**config.mk**
```make
export PLATFORM = asap7
export DESIGN_NAME = udp_dram_writer
export DESIGN_NICKNAME = d
export VERILOG_FILES = /design/src/rtl/udp_dram_writer_pkg.sv /design/src/rtl/udp_dram_writer.sv
export SDC_FILE = /design/constraint.sdc
export NUM_CORES = 1
export LEC_CHECK = 0
export ABC_AREA = 1
export BUFFER_PORTS_ARGS = -buffer_cell BUFx2_ASAP7_75t_R
export CAP_MARGIN = 15
export CORE_MARGIN = 1
export CORE_UTILIZATION = 40
export CORNER = BC
export CTS_BUF_LIST = BUFx2_ASAP7_75t_R
export CTS_CLUSTER_SIZE = 14
export DETAILED_ROUTE_END_ITERATION = 16
export GPL_ROUTABILITY_DRIVEN = 0
export GPL_TIMING_DRIVEN = 0
export MAX_ROUTING_LAYER = M5
export PLACE_DENSITY_LB_ADDON = 0.12
export SYNTH_ARGS = -nofsm -noshare
export SYNTH_HDL_FRONTEND = slang
export SYNTH_SLANG_ARGS = --single-unit
```
**constraint.sdc**
```tcl
# times in ps, capacitances in fF
create_clock -name clk -period 299 [get_ports clk]
set_input_delay 29.9 -clock clk [delete_from_list [all_inputs] [get_ports clk]]
set_output_delay 29.9 -clock clk [all_outputs]
set_load 5 [all_outputs]
```
**src/rtl/udp_dram_writer_pkg.sv**
```systemverilog
// udp_dram_writer_pkg: shared constants, state encoding and burst sizing
// for the UDP receive-to-DRAM AXI4 write path.
package udp_dram_writer_pkg;

    localparam logic [1:0] BURST_INCR = 2'b01;
    localparam logic [2:0] SIZE_4B    = 3'b010;
    localparam logic [1:0] RESP_OKAY  = 2'b00;
    localparam logic [3:0] CACHE_BUF  = 4'b0011;

    localparam int CTRL_LEN_MSB  = 39;
    localparam int CTRL_LEN_LSB  = 32;
    localparam int DATA_STRB_MSB = 35;
    localparam int DATA_STRB_LSB = 32;
    localparam int DATA_DATA_MSB = 31;

    typedef enum logic [2:0] {
        S_IDLE = 3'd0,
        S_CMD  = 3'd1,
        S_CALC = 3'd2,
        S_AW   = 3'd3,
        S_W    = 3'd4,
        S_B    = 3'd5
    } state_t;

    // Beats for the next burst: smallest of remaining beats, burst cap
    // and the beats left before the next 4 KiB page boundary.
    function automatic logic [8:0] burst_beats(
        input logic [8:0]  rem,
        input logic [8:0]  max_beats,
        input logic [12:0] page
    );
        logic [12:0] m;
        m = {4'b0, rem};
        if ({4'b0, max_beats} < m) m = {4'b0, max_beats};
        if (page < m) m = page;
        return m[8:0];
    endfunction

endpackage

```
**src/rtl/udp_dram_writer.sv**
```systemverilog
// udp_dram_writer: drains the UDP ctrl/data FIFOs and writes each block to
// DRAM as AXI4 INCR bursts, split at MAX_BURST beats and 4 KiB pages.
module udp_dram_writer
    import udp_dram_writer_pkg::*;
#(
    parameter int ADDR_WIDTH = 32,
    parameter int MAX_BURST  = 64
) (
    input  logic                  clk,
    input  logic                  rst,
    input  logic [39:0]           ctrl_dout,
    input  logic                  ctrl_empty,
    output logic                  ctrl_re,
    input  logic [35:0]           data_dout,
    input  logic                  data_empty,
    output logic                  data_re,
    output logic [ADDR_WIDTH-1:0] m_axi_awaddr,
    output logic [7:0]            m_axi_awlen,
    output logic [2:0]            m_axi_awsize,
    output logic [1:0]            m_axi_awburst,
    output logic [3:0]            m_axi_awcache,
    output logic [2:0]            m_axi_awprot,
    output logic                  m_axi_awvalid,
    input  logic                  m_axi_awready,
    output logic [31:0]           m_axi_wdata,
    output logic [3:0]            m_axi_wstrb,
    output logic                  m_axi_wlast,
    output logic                  m_axi_wvalid,
    input  logic                  m_axi_wready,
    input  logic [1:0]            m_axi_bresp,
    input  logic                  m_axi_bvalid,
    output logic                  m_axi_bready,
    output logic                  busy,
    output logic                  done,
    output logic                  wr_err
);

    state_t                state;
    logic [ADDR_WIDTH-1:0] addr;
    logic [8:0]            rem;
    logic [8:0]            beats;
    logic [7:0]            wcnt;
    logic [12:0]           page;
    logic [8:0]            beats_c;
    logic                  w_hs;

    assign page    = (13'd4096 - {1'b0, addr[11:0]}) >> 2;
    assign beats_c = burst_beats(rem, 9'(MAX_BURST), page);

    assign m_axi_awsize  = SIZE_4B;
    assign m_axi_awburst = BURST_INCR;
    assign m_axi_awcache = CACHE_BUF;
    assign m_axi_awprot  = 3'b000;

    // W channel runs straight off the FWFT head so a beat moves every clock.
    assign m_axi_wvalid = (state == S_W) && !data_empty;
    assign m_axi_wdata  = data_dout[DATA_DATA_MSB:0];
    assign m_axi_wstrb  = data_dout[DATA_STRB_MSB:DATA_STRB_LSB];
    assign m_axi_wlast  = (state == S_W) && (wcnt == 8'd0);
    assign w_hs         = m_axi_wvalid & m_axi_wready;
    assign data_re      = w_hs;
    assign busy         = (state != S_IDLE);

    // Block sequencer: command fetch, burst sizing, AW, W and B phases.
    always_ff @(posedge clk) begin
        if (rst) begin
            state         <= S_IDLE;
            addr          <= '0;
            rem           <= '0;
            beats         <= '0;
            wcnt          <= '0;
            m_axi_awaddr  <= '0;
            m_axi_awlen   <= '0;
            m_axi_awvalid <= 1'b0;
            m_axi_bready  <= 1'b0;
            ctrl_re       <= 1'b0;
            done          <= 1'b0;
            wr_err        <= 1'b0;
        end else begin
            ctrl_re <= 1'b0;
            done    <= 1'b0;
            case (state)
                S_IDLE: begin
                    if (!ctrl_empty) begin
                        ctrl_re <= 1'b1;
                        state   <= S_CMD;
                    end
                end
                S_CMD: begin
                    addr <= ADDR_WIDTH'(ctrl_dout[31:0] & 32'hFFFF_FFFC);
                    rem  <= {1'b0, ctrl_dout[CTRL_LEN_MSB:CTRL_LEN_LSB]};
                    if (ctrl_dout[CTRL_LEN_MSB:CTRL_LEN_LSB] == 8'd0)
                        state <= S_IDLE;
                    else
                        state <= S_CALC;
                end
                S_CALC: begin
                    beats         <= beats_c;
                    m_axi_awaddr  <= addr;
                    m_axi_awlen   <= 8'(beats_c - 9'd1);
                    wcnt          <= 8'(beats_c - 9'd1);
                    m_axi_awvalid <= 1'b1;
                    state         <= S_AW;
                end
                S_AW: begin
                    if (m_axi_awready) begin
                        m_axi_awvalid <= 1'b0;
                        state         <= S_W;
                    end
                end
                S_W: begin
                    if (w_hs) begin
                        wcnt <= wcnt - 8'd1;
                        if (wcnt == 8'd0) begin
                            m_axi_bready <= 1'b1;
                            state        <= S_B;
                        end
                    end
                end
                S_B: begin
                    if (m_axi_bvalid) begin
                        m_axi_bready <= 1'b0;
                        if (m_axi_bresp != RESP_OKAY) wr_err <= 1'b1;
                        addr <= addr + ADDR_WIDTH'({beats, 2'b00});
                        rem  <= rem - beats;
                        if (rem == beats) begin
                            done  <= 1'b1;
                            state <= S_IDLE;
                        end else begin
                            state <= S_CALC;
                        end
                    end
                end
                default: state <= S_IDLE;
            endcase
        end
    end

endmodule

```
# Word level (Yosys, flattened, before mapping)
# Index checks and enable logic that the tools add are counted.
classes:
  bitwise: 4
  eq_ne: 11
  n_lt_le_gt_ge: 2
  n_reduce_logical: 20
  mux: 24
  addsub: 5
ops:
  columns: ["operator", "count"]
  rows:
  - ["32-bit one-hot mux with 2 select lines", 1]
  - ["32-bit by 11-bit adder with 32-bit output", 1]
  - ["32-bit 2-to-1 mux", 1]
  - ["9-bit 2-to-1 mux", 3]
  - ["3-bit one-hot mux with 6 select lines", 1]
  - ["9-bit one-hot mux with 2 select lines", 1]
  - ["8-bit zero test", 2]
  - ["8-bit one-hot mux with 2 select lines", 1]
  - ["8-bit by 1-bit subtractor with 8-bit output (second input constant)", 2]
  - ["3-bit 2-to-1 mux", 5]
  - ["13-bit by 12-bit subtractor with 13-bit output (first input constant)", 1]
  - ["11-bit by 9-bit less-than comparator with 1-bit output", 1]
  - ["2-bit nonzero test", 5]
  - ["9-bit == test", 1]
  - ["7-bit by 9-bit less-than comparator with 1-bit output (first input constant)", 1]
  - ["9-bit subtractor", 1]
  - ["8-bit 2-to-1 mux", 1]
  - ["2-bit inequality test (second input constant)", 4]
  - ["3-bit by 2-bit == test with 1-bit output (second input constant)", 2]
  - ["3-bit == test (second input constant)", 2]
  - ["1-bit 2-to-1 mux", 6]
  - ["2-bit AND reduction", 3]
  - ["5-bit AND reduction", 1]
  - ["2-bit 2-to-1 mux", 2]
  - ["13 further kinds", 17]
word_totals:
  ff_bits: 106

# Logic depth before layout (Yosys ltp)
# Gate-level depths: netlist (run 1).
logic_depth:
  depth_word: 6
  depth_mapped: 19

# Worst setup path before layout (run 1)
# No wires, ideal clock.
synth_timing:
  path_type: "reg-to-reg"
  from: "register addr[3]"
  to: "register addr[29]"
  t_required_ps: 285.1
  path_stages_with_launch: 17
  arrival_time_ps: 320.7
  synth_period_minus_slack_ps: 334.6
  path_buffers: 0
  slack_ps: -35.6
  cell_sequence: "DFFHQNx1 > INVx1 > FAx1 > INVx1 > FAx1 > INVx1 > NAND2x1 > AO21x1 > NOR2x2 > NAND2x2 > NOR2x1 > NAND2x1 > NOR2x2 > AND2x2 > XOR2x2 > AO21x1 > AOI21x1"
synth_via:
  elab_chain_len: 3
synth_lines:
  columns: ["item", "line_no", "rtl"]
  rows:
  - ["start, declared", "udp_dram_writer.sv:39", "logic [ADDR_WIDTH-1:0] addr;"]
  - ["start signal, assigned", "udp_dram_writer.sv:90", "addr <= ADDR_WIDTH'(ctrl_dout[31:0] & 32'hFFFF_FFFC);"]
  - ["start signal, assigned", "udp_dram_writer.sv:124", "addr <= addr + ADDR_WIDTH'({beats, 2'b00});"]
  - ["32-bit by 11-bit adder with 32-bit output", "udp_dram_writer.sv:124", null]
  - ["32-bit 2-to-1 mux", "udp_dram_writer.sv:121", "if (m_axi_bvalid) begin"]
  - ["32-bit one-hot mux with 2 select lines", "udp_dram_writer.sv:82", "case (state)"]
# Every way passes these cells. The select of a mux whose other input is x is not followed.
# A chain may end at the register's enable or synchronous reset.

# Worst setup path after layout (run 1)
layout_timing:
  from: "register addr[2]"
  to: "register addr[27]"
# The elaborated chain is that of the path after synthesis.

==> results of run 1 <==
==> worst min-delay path by stage <==
stage | from | to | slack (ps) | cells past startpoint
global placement | m_axi_awaddr[9]$_SDFFE_PP0P_ | m_axi_awaddr[9]$_SDFFE_PP0P_ | 36 | 1
floorplan | m_axi_bvalid | done$_SDFF_PP0_ | 30 | 1
CTS | ctrl_dout[16] | addr[16]$_SDFFE_PP0P_ | 0.1 | 4
global route | ctrl_dout[16] | addr[16]$_SDFFE_PP0P_ | 0.4 | 4
finish | ctrl_dout[16] | addr[16]$_SDFFE_PP0P_ | 2 | 4
detailed placement | m_axi_awaddr[9]$_SDFFE_PP0P_ | m_axi_awaddr[9]$_SDFFE_PP0P_ | 37 | 1
==> kinds of logic (layout without fill, tap and decap cells) <==
family | count (synthesis) | count (layout) | synth area share
adder cells (fa/ha/maj) | 7 | 7 | 0.0132
AND/OR/NAND/NOR | 210 | 210 | 0.205
AO/OA/AOI/OAI | 302 | 302 | 0.312
buffers and inverters | 228 | 452 | 0.131
XOR/XNOR | 37 | 37 | 0.0578
flip-flops | 99 | 99 | 0.281
other | 2 | 14 | 0.000852
==> state kept, by name (all words and copies together) (netlist names) <==
name and count:
m_axi_bready 1, rem 9, done 1, addr 30, m_axi_awaddr 30, m_axi_awvalid 1, m_axi_awlen 7, ctrl_re 1
beats 7, state 3, wr_err 1, wcnt 8
==> stage by stage <==
step | total power, mW | instances | cell area, um2 | setup slack [ps]
6_report | 4.06 | 1239 | 126 | -22.6
5_1_grt | 4.21 | 1239 | 126 | -35.2
4_1_cts | 4.03 | 1224 | 124 | -21.3
3_5_place_dp | 3.58 | 1144 | 117 | -43.9
3_3_place_gp | 3.58 | 1144 | 117 | -44.3
2_1_floorplan | 3.23 | 897 | 104 | -16.3
==> critical path: cells and delay by family, from the launching register on <==
family | cells | cell delay (ps)
compound gates | 3 | 45
xor+xnor | 1 | 18
fa+ha+maj | 2 | 39
buf+inv | 3 | 46
flops | 1 | 44
simple gates | 8 | 113
==> report_power, final <==
part           switching (mW)  internal [mW]  total, mW
registers               0.109          0.822      0.932
clock network           0.193         0.0590      0.252
logic                    1.62           1.26       2.88
total                    1.92           2.14       4.06
==> cells in the mapped netlist, drive strengths merged <==
cell | n | area share
TIELO | 1 | 0.00043
NAND2 | 95 | 0.087
FA | 6 | 0.012
AND2 | 19 | 0.017
OA211 | 15 | 0.017
OR4 | 4 | 0.0040
AOI21 | 61 | 0.069
AND5 | 3 | 0.0034
TIEHI | 1 | 0.00043
AOI22 | 2 | 0.0028
OA21 | 123 | 0.12
OR2 | 5 | 0.0043
AO21 | 54 | 0.046
OAI21 | 46 | 0.052
NOR2 | 53 | 0.051
MAJ | 1 | 0.0013
NOR3 | 2 | 0.0044
AND3 | 19 | 0.016
DFFHQN | 99 | 0.28
XOR2 | 28 | 0.044
BUF | 97 | 0.073
NAND3 | 8 | 0.015
XNOR2 | 9 | 0.014
INV | 131 | 0.058
AND4 | 2 | 0.0020
AOI221 | 1 | 0.0020
==> timing repair <==
item                                    in CTS  in global routing
pin swaps                                   35                 20
gates resized for setup                     16                  9
setup buffers                               43                 13
hold buffers                                21                  2
hold endpoints to repair                    20                  2
endpoints found under the setup margin      30                 31
==> layer usage <==
metal  track usage  wire length [um]  vias up
M7               -                 0        -
M6               -                 0        0
M5          0.0224                80        0
M4          0.0210               199       99
M3           0.178              1140      429
M2           0.238              1120     4306
M1               -                 -     3231
==> final cells by class <==
cell class              count  area share
tie cells                  14     0.00486
repair buffers            208       0.130
flip-flops and latches     99       0.230
multi-input cells         556       0.488
clock buffers               9     0.00520
well taps                 118      0.0273
inverters                 131      0.0477
plain buffers              97      0.0600
clock inverters             7     0.00659
==> reports/results.tsv, run 1 <==
metric	value	unit
P&R area growth vs syn	22.8	%
FF-to-FF path depth	17	
syn_area_per_cell	0.116	um2
critical path's slowest cell	DFFHQNx1	
Final period util	1.08	
CTS buffer count	9	
Die X	18.0	um
crit-path cells	BUFx6f > NOR2x2 > FAx1 > INVx1 > FAx1 > INVx1 > NAND2x1 > AO21x2 > NOR2x2 > NAND2x2 > NOR2x1 > NAND2x1 > NOR2x2 > AND2x4 > XOR2x2 > AO21x1 > AOI21x1	
insertion delay to the later sink of the worst-skew pair	54	ps
setup violators final	27	
layout cell share with drive strength beyond 1	0.520	
drt pass-1 iters	4	
Synth warnings	1	
DR WL/cell	2.05	um
CP max stage delay	44	ps
flop-to-flop setup slack	-23	ps
post-route ant nets	0	
register area	29.0	um2
Reg-to-Reg Start	addr[2]$_SDFFE_PP0P_	
post-synthesis sequential area ratio	0.281	
Fill cells	1467	
die height	18.0	um
final core utilization	0.495	
detailed-route wire length	2540	um
crit start category	flip-flop	
failing checks	negative setup slack	
detailed-placement wirelength estimate	1990	um
Worst R2R End	addr[27]$_SDFFE_PP0P_	
crit path from	addr[2]$_SDFFE_PP0P_	
Netlist Area Pre-Place	103	um2
CTS tree	done	
Static Leak	87.0	nW
Worst Setup EP	addr[27]$_SDFFE_PP0P_	
diode count	0	
skew final	5.66	ps
remaining routing DRC violations	0	
pwr dens	32200	nW/um2
hold crit path type	in -> reg	
I/O Buffers	129	
Starting Density	0.403	
total grt overflow	0	
library cells used by synthesis	37	
Reg clk slew, reported paths	39	ps
f_max	3.11	GHz
Seq cells post-synth	99	
Total Die Area	325	um2
Vias	8065	
commonest cells after routing, fill and taps aside	250 x BUFx2, 123 x OA21x2, 116 x INVx1	
vias in the first global route	7491	
Placement Rows	59	
actual slew at the worst max-slew pin	62.5	ps
Slew Viols, Final	0	
CTS H-Tree Depth	3	
min Tclk post-route	322	ps
Clock Tree Root	BUFx2	
global-route usage over all layers	0.122	
global-route wire length before repair	3840	um
CP endpoint kind	flip-flop	
hold slack	1.83	ps
max cap viols	0	
Via density	6.51	
core footprint	255	um2
Net count, final	1207	
setup TNS	-404	ps
status	finished, violations left	
count of final hold-check violations	0	
critical path class	reg -> reg	
critical path fanouts, max	5	
RSZ-0062 raised after global routing	true	
area of the multi-input gates	61.6	um2
Syn Inst Count	885	
Worst Path Arrival	363	ps
Required @ worst endpoint	341	ps
most frequent cell on the critical path	NOR2x2	
worst setup margin	-22.6	ps
drt initial violations	69	
Worst slew margin	0.805	
commonest non-fill, non-tap cell in the layout	BUFx2	
Clock Sinks	99	
maximum number of pins on one net before global-route repair	18	
Longest Clk Path Bufs	2	
Max VDD drop	0.0106	V
# IOs	182	
Note: power is estimated with default switching activity, not from simulation.
==> run 2, diff against run 1 <==
SKIP_LAST_GASP = 1   (was default)
==> run 2 against run 1 <==
Against the previous run:
- the flow still finishes with violations (negative setup slack)
- global-route usage unchanged
- power barely moved
- combinational power barely moved
- core utilization barely moved
- final cell count unchanged
- routed wire length hardly changed
- die area is the same
- design area barely moved
==> reports/results.tsv, run 2 (same netlist as run 1, synthesis figures left out) <==
metric	value	unit	change
failing checks	negative setup slack		
biggest regs	addr: 30 flops, m_axi_awaddr: 30 flops, rem: 9 flops		
Worst slew margin	0.809		+0.00383
Net count, final	1207		unchanged
DR WL/cell	2.05	um	about the same
CP endpoint kind	flip-flop		
Vias	8061		-0.050%
insertion delay to the later sink of the worst-skew pair	54	ps	about the same
global-route wire length before repair	3840	um	unchanged
layout cell share with drive strength beyond 1	0.520		unchanged
commonest non-fill, non-tap cell in the layout	BUFx2		
Total Die Area	325	um2	unchanged
crit start category	flip-flop		
drt initial violations	79		+14%
hold slack	2.45	ps	+0.623 ps
remaining routing DRC violations	0		unchanged
worst setup margin	-21.9	ps	+0.745 ps
CTS H-Tree Depth	3		unchanged
maximum number of pins on one net before global-route repair	18		unchanged
Starting Density	0.403		unchanged
post-route ant nets	0		unchanged
Hold Path Depth	4		unchanged
WHS Endpoint	addr[16]$_SDFFE_PP0P_		
Worst Min Path Start	ctrl_dout[16]		
Worst Path Arrival	363	ps	about the same
global-route usage over all layers	0.122		unchanged
critical path fanouts, max	5		unchanged
Reg-to-Reg Start	addr[2]$_SDFFE_PP0P_		
Die X	18.0	um	unchanged
Max VDD drop	0.0107	V	about the same
Via density	6.51		about the same
status	finished, violations left		
FF-to-FF path depth	17		unchanged
drt pass-1 iters	4		unchanged
max cap viols	0		unchanged
# IOs	182		unchanged
actual slew at the worst max-slew pin	61.2	ps	-1.23 ps
Static Leak	86.9	nW	about the same
total grt overflow	0		unchanged
Fill cells	1467		unchanged
Worst R2R End	addr[27]$_SDFFE_PP0P_		
CTS buffer count	9		unchanged
Placement Rows	59		unchanged
detailed-route wire length	2540	um	about the same
f_max	3.12	GHz	+0.23%
Final Power	4.06	mW	about the same
Clock Tree Root	BUFx2		
min Tclk post-route	321	ps	-0.745 ps
skew final	5.58	ps	-0.0805 ps
flop-to-flop setup slack	-22	ps	about the same
die height	18.0	um	unchanged
Longest Clk Path Bufs	2		unchanged
CTS tree	done		
count of final hold-check violations	0		unchanged
vias in the first global route	7491		unchanged
Reg clk slew, reported paths	39	ps	about the same
RSZ-0062 raised after global routing	true		
Required @ worst endpoint	341	ps	about the same
dpl ws	-43.9	ps	unchanged
pwr dens	32200	nW/um2	about the same
final core utilization	0.495		about the same
core footprint	255	um2	unchanged
P&R area growth vs syn	22.8	%	about the same
I/O Buffers	129		unchanged
hold crit path type	in -> reg		
Clock Sinks	99		unchanged
diode count	0		unchanged
commonest cells after routing, fill and taps aside	250 x BUFx2, 123 x OA21x2, 116 x INVx1		
critical path class	reg -> reg		
Final period util	1.07		-0.00249
setup violators final	28		+3.7%
detailed-placement wirelength estimate	1990	um	unchanged
Slew Viols, Final	0		unchanged
run 2: changes by cell type in the layout (fill, tap and decap cells not counted):
cell	before	now
BUFx4f	1	2
BUFx6f	14	13
run 2: cell type report:
cell class	count	area (um2)	share of cell area
Buffer	97	7.57	0.0600
Clock buffer	9	0.656	0.00520
Clock inverter	7	0.831	0.00659
Inverter	131	6.02	0.0478
Multi-Input combinational cell	556	61.6	0.488
Sequential cell	99	29.0	0.230
Tap cell	118	3.44	0.0273
Tie cell	14	0.612	0.00486
Timing Repair Buffer	208	16.4	0.130
run 2: worst max path at each step:
stage / start / endpoint
2_1_floorplan: addr[2]$_SDFFE_PP0P_ / addr[27]$_SDFFE_PP0P_
3_3_place_gp: rem[7]$_SDFFE_PP0P_ / m_axi_awlen[5]$_SDFFE_PP0P_
3_5_place_dp: rem[7]$_SDFFE_PP0P_ / m_axi_awlen[5]$_SDFFE_PP0P_
4_1_cts: addr[2]$_SDFFE_PP0P_ / addr[29]$_SDFFE_PP0P_
5_1_grt: addr[2]$_SDFFE_PP0P_ / addr[29]$_SDFFE_PP0P_
6_report: addr[2]$_SDFFE_PP0P_ / addr[27]$_SDFFE_PP0P_
run 2: repair_timing:
action	CTS	global route
endpoints found under the hold margin	20	2
hold buffers	21	2
gates cloned	0	0
gates resized for setup	16	8
endpoints found under the setup margin	30	31
setup buffers	43	13
pin swaps	35	19
run 2: critical path: stages (launching register included):
cell	delay, ps
DFFHQNx1	44
BUFx6f	15
NOR2x2	9
FAx1	16
INVx1	15
FAx1	23
INVx1	15
NAND2x1	13
AO21x2	20
NOR2x2	11
NAND2x2	11
NOR2x1	11
NAND2x1	19
NOR2x2	19
AND2x4	19
XOR2x2	18
AO21x1	16
AOI21x1	9
run 2: power by group:
part	total (mW)	internal (mW)	switching [mW]	leakage (nW)
registers	0.932	0.822	0.110	16.4
clock network	0.251	0.0589	0.192	0.860
logic	2.88	1.26	1.62	69.6
total	4.06	2.14	1.92	86.9
run 2: layer usage:
| metal | vias to the layer above | wire (um) | global-route usage |
|---|---|---|---|
| M4 | 102 | 193 | 0.0210 |
| M7 | - | 0 | - |
| M6 | 0 | 0 | - |
| M2 | 4311 | 1130 | 0.238 |
| M1 | 3231 | - | - |
| M5 | 0 | 81 | 0.0224 |
| M3 | 417 | 1130 | 0.178 |
run 2: per-stage QoR:
stage	setup TNS, ps	cells	area, um2
floorplan	-159	897	104
global placement	-792	1144	117
detailed placement	-768	1144	117
CTS	-320	1224	124
global route	-784	1239	126
finish	-413	1239	126
==> run 3, diff against run 2 <==
CELL_PAD_IN_SITES_DETAIL_PLACEMENT = 0   (was default)
CELL_PAD_IN_SITES_GLOBAL_PLACEMENT = 1   (was default)
CORE_UTILIZATION = 39   (was 40)
==> run 3 against run 2 <==
Against the previous run:
- the run still ends with negative setup slack unresolved
- global-route usage up 0.12 points
- core utilization fell by 0.34 points
- power grew 0.81%
- design area rose by 0.66%
- first-iteration DRC count is 53% higher
- maximum frequency decreased by 0.49%
- combinational power hardly changed
- clock power increased by 2%
- clock skew increased by 0.64 ps
- worst setup slack worse by 1.6 ps
- non-clock buffer count is 8 higher
- critical path type unchanged
- largest cell class unchanged
- highest routed layer unchanged
==> reports/results.tsv, run 3 (same netlist as run 1, synthesis figures left out) <==
metric	value	unit	change
RSZ-0062 raised after global routing	true		
Hold Path Depth	4		unchanged
diode count	0		unchanged
Starting Density	0.398		-0.00538
Slew Viols, Final	0		unchanged
detailed-placement wirelength estimate	2040	um	+2.6%
worst setup margin	-23.4	ps	-1.57 ps
Clock Sinks	99		unchanged
Required @ worst endpoint	340	ps	about the same
FF-to-FF path depth	17		unchanged
Fill cells	1482		+1.0%
drt pass-1 iters	3		-1
CP bufs+invs	5		+2
status	finished, violations left		
Worst path depth	17		unchanged
Net count, final	1215		+0.66%
total grt overflow	0		unchanged
global-route usage over all layers	0.124		+0.00120
drt initial violations	121		+53%
Die X	18.2	um	+1.1%
routed length on M4	166	um	-14%
hold crit path type	in -> reg		
highest metal used	M5		
CP delay by family, top	simple AND/OR/NAND/NOR gates		
critical path's slowest cell	DFFHQNx1		
critical path fanouts, max	3		-2
global-route wire length before repair	3920	um	+2.2%
wl on M2	1190	um	+5.3%
commonest cells after routing, fill and taps aside	254 x BUFx2, 123 x OA21x2, 116 x INVx1		
CTS H-Tree Depth	3		unchanged
Clock Tree Root	BUFx2		
CP endpoint kind	flip-flop		
CP max stage delay	43	ps	about the same
crit start category	flip-flop		
setup violators final	28		unchanged
Final period util	1.08		+0.00524
CTS buffer count	9		unchanged
P&R area growth vs syn	23.6	%	
remaining routing DRC violations	0		unchanged
failing checks	negative setup slack		
insertion delay to the later sink of the worst-skew pair	55	ps	about the same
CTS tree	done		
Reg clk slew, reported paths	39	ps	about the same
core footprint	258	um2	+1.4%
detailed-route wire length	2590	um	+2.3%
vias in the first global route	7449		-0.56%
I/O Buffers	129		unchanged
Max VDD drop	0.0102	V	-3.9%
Worst Path Arrival	364	ps	about the same
M3 wire len	1160	um	+2.0%
crit-path cells	BUFx6f > NOR2x2 > FAx1 > INVx1 > FAx1 > INVx1 > NAND2x1 > AO21x2 > NOR2x2 > NAND2x2 > BUFx3 > BUFx6f > OR4x1 > NOR2x1 > XOR2x2 > AO21x1 > AOI21x1		
count of final hold-check violations	0		unchanged
DR WL/cell	2.08	um	+1.6%
biggest regs	addr: 30 flops, m_axi_awaddr: 30 flops, rem: 9 flops		
setup TNS	-409	ps	+3.48 ps
Vias	8001		-0.74%
Worst slew margin	0.807		-0.00121
skew final	6.22	ps	+0.641 ps
Placed Area	117	um2	unchanged
critical path class	reg -> reg		
commonest non-fill, non-tap cell in the layout	BUFx2		
maximum number of pins on one net before global-route repair	18		unchanged
Placement Rows	59		unchanged
pwr dens	32200	nW/um2	+0.15%
actual slew at the worst max-slew pin	61.6	ps	+0.387 ps
die height	18.2	um	+1.1%
min Tclk post-route	322	ps	+1.57 ps
max cap viols	0		unchanged
f_max	3.10	GHz	-0.49%
Post-Layout Inst Area	127	um2	+0.66%
Static Leak	88.0	nW	+1.3%
Longest Clk Path Bufs	2		unchanged
Via density	6.42		-1.4%
# IOs	182		unchanged
post-route ant nets	0		unchanged
layout cell share with drive strength beyond 1	0.523		+0.00251
Total Die Area	332	um2	+2.3%
run 3: cell count changes in the layout (fill, tap and decap cells not counted):
cell,change
NOR2x2,-1
INVx2,-1
BUFx2,+4
BUFx3,-1
NOR2x1,+1
INVx3,+1
BUFx6f,+5
AND2x4,-1
AND2x2,+1
run 3: where the power goes:
part,switching (mW),internal [mW]
combinational,1.62,1.28
clock,0.195,0.0599
sequential,0.111,0.823
run 3: what timing repair did:
item / 4_1_cts / 5_1_grt
endpoints found under the hold margin: 20 / 6
setup buffers: 44 / 16
gates resized for setup: 20 / 9
hold buffers: 21 / 6
pin swaps: 54 / 30
setup endpoints to repair: 30 / 32
run 3: worst paths after layout:
check	startpoint	endpoint	slack (ps)
hold / removal	ctrl_dout[11]	addr[11]$_SDFFE_PP0P_	4
setup reg to reg	addr[2]$_SDFFE_PP0P_	addr[25]$_SDFFE_PP0P_	-23
hold reg to reg	m_axi_awaddr[9]$_SDFFE_PP0P_	m_axi_awaddr[9]$_SDFFE_PP0P_	38
setup / recovery	addr[2]$_SDFFE_PP0P_	addr[25]$_SDFFE_PP0P_	-23
run 3: routing by layer:
layer,global-route usage,vias to the layer above
M2,0.244,4298
M3,0.177,359
M1,-,3248
M7,-,-
M5,0.0208,0
M6,-,0
M4,0.0229,96
run 3: layout make-up:
type                    instances  area [um2]  area share
multi-input cells             556        61.5       0.484
flip-flops and latches         99        29.0       0.228
repair buffers                216        17.4       0.137
plain buffers                  97        7.57      0.0596
inverters                     131        6.02      0.0474
well taps                     118        3.44      0.0271
clock inverters                 7       0.846     0.00666
clock buffers                   9       0.656     0.00517
tie cells                      14       0.612     0.00482
run 3: stage by stage:
| step | hold WS, ps | power [mW] | instances | util | setup slack [ps] |
|---|---|---|---|---|---|
| floorplan | 30.0 | 3.23 | 897 | - | -16.3 |
| global placement | 35.9 | 3.59 | 1144 | 0.452 | -43.4 |
| detailed placement | 36.8 | 3.59 | 1144 | 0.452 | -43.8 |
| CTS | 0.0454 | 4.06 | 1225 | 0.483 | -24.9 |
| global route | 0.290 | 4.25 | 1247 | 0.492 | -32.0 |
| finish | 4.36 | 4.09 | 1247 | 0.492 | -23.4 |
run 3: worst min-delay path: cells and delay by family:
kind | cells | cell delay, ps
buffers and inverters | 2 | 25
AO/OA/AOI/OAI | 2 | 17
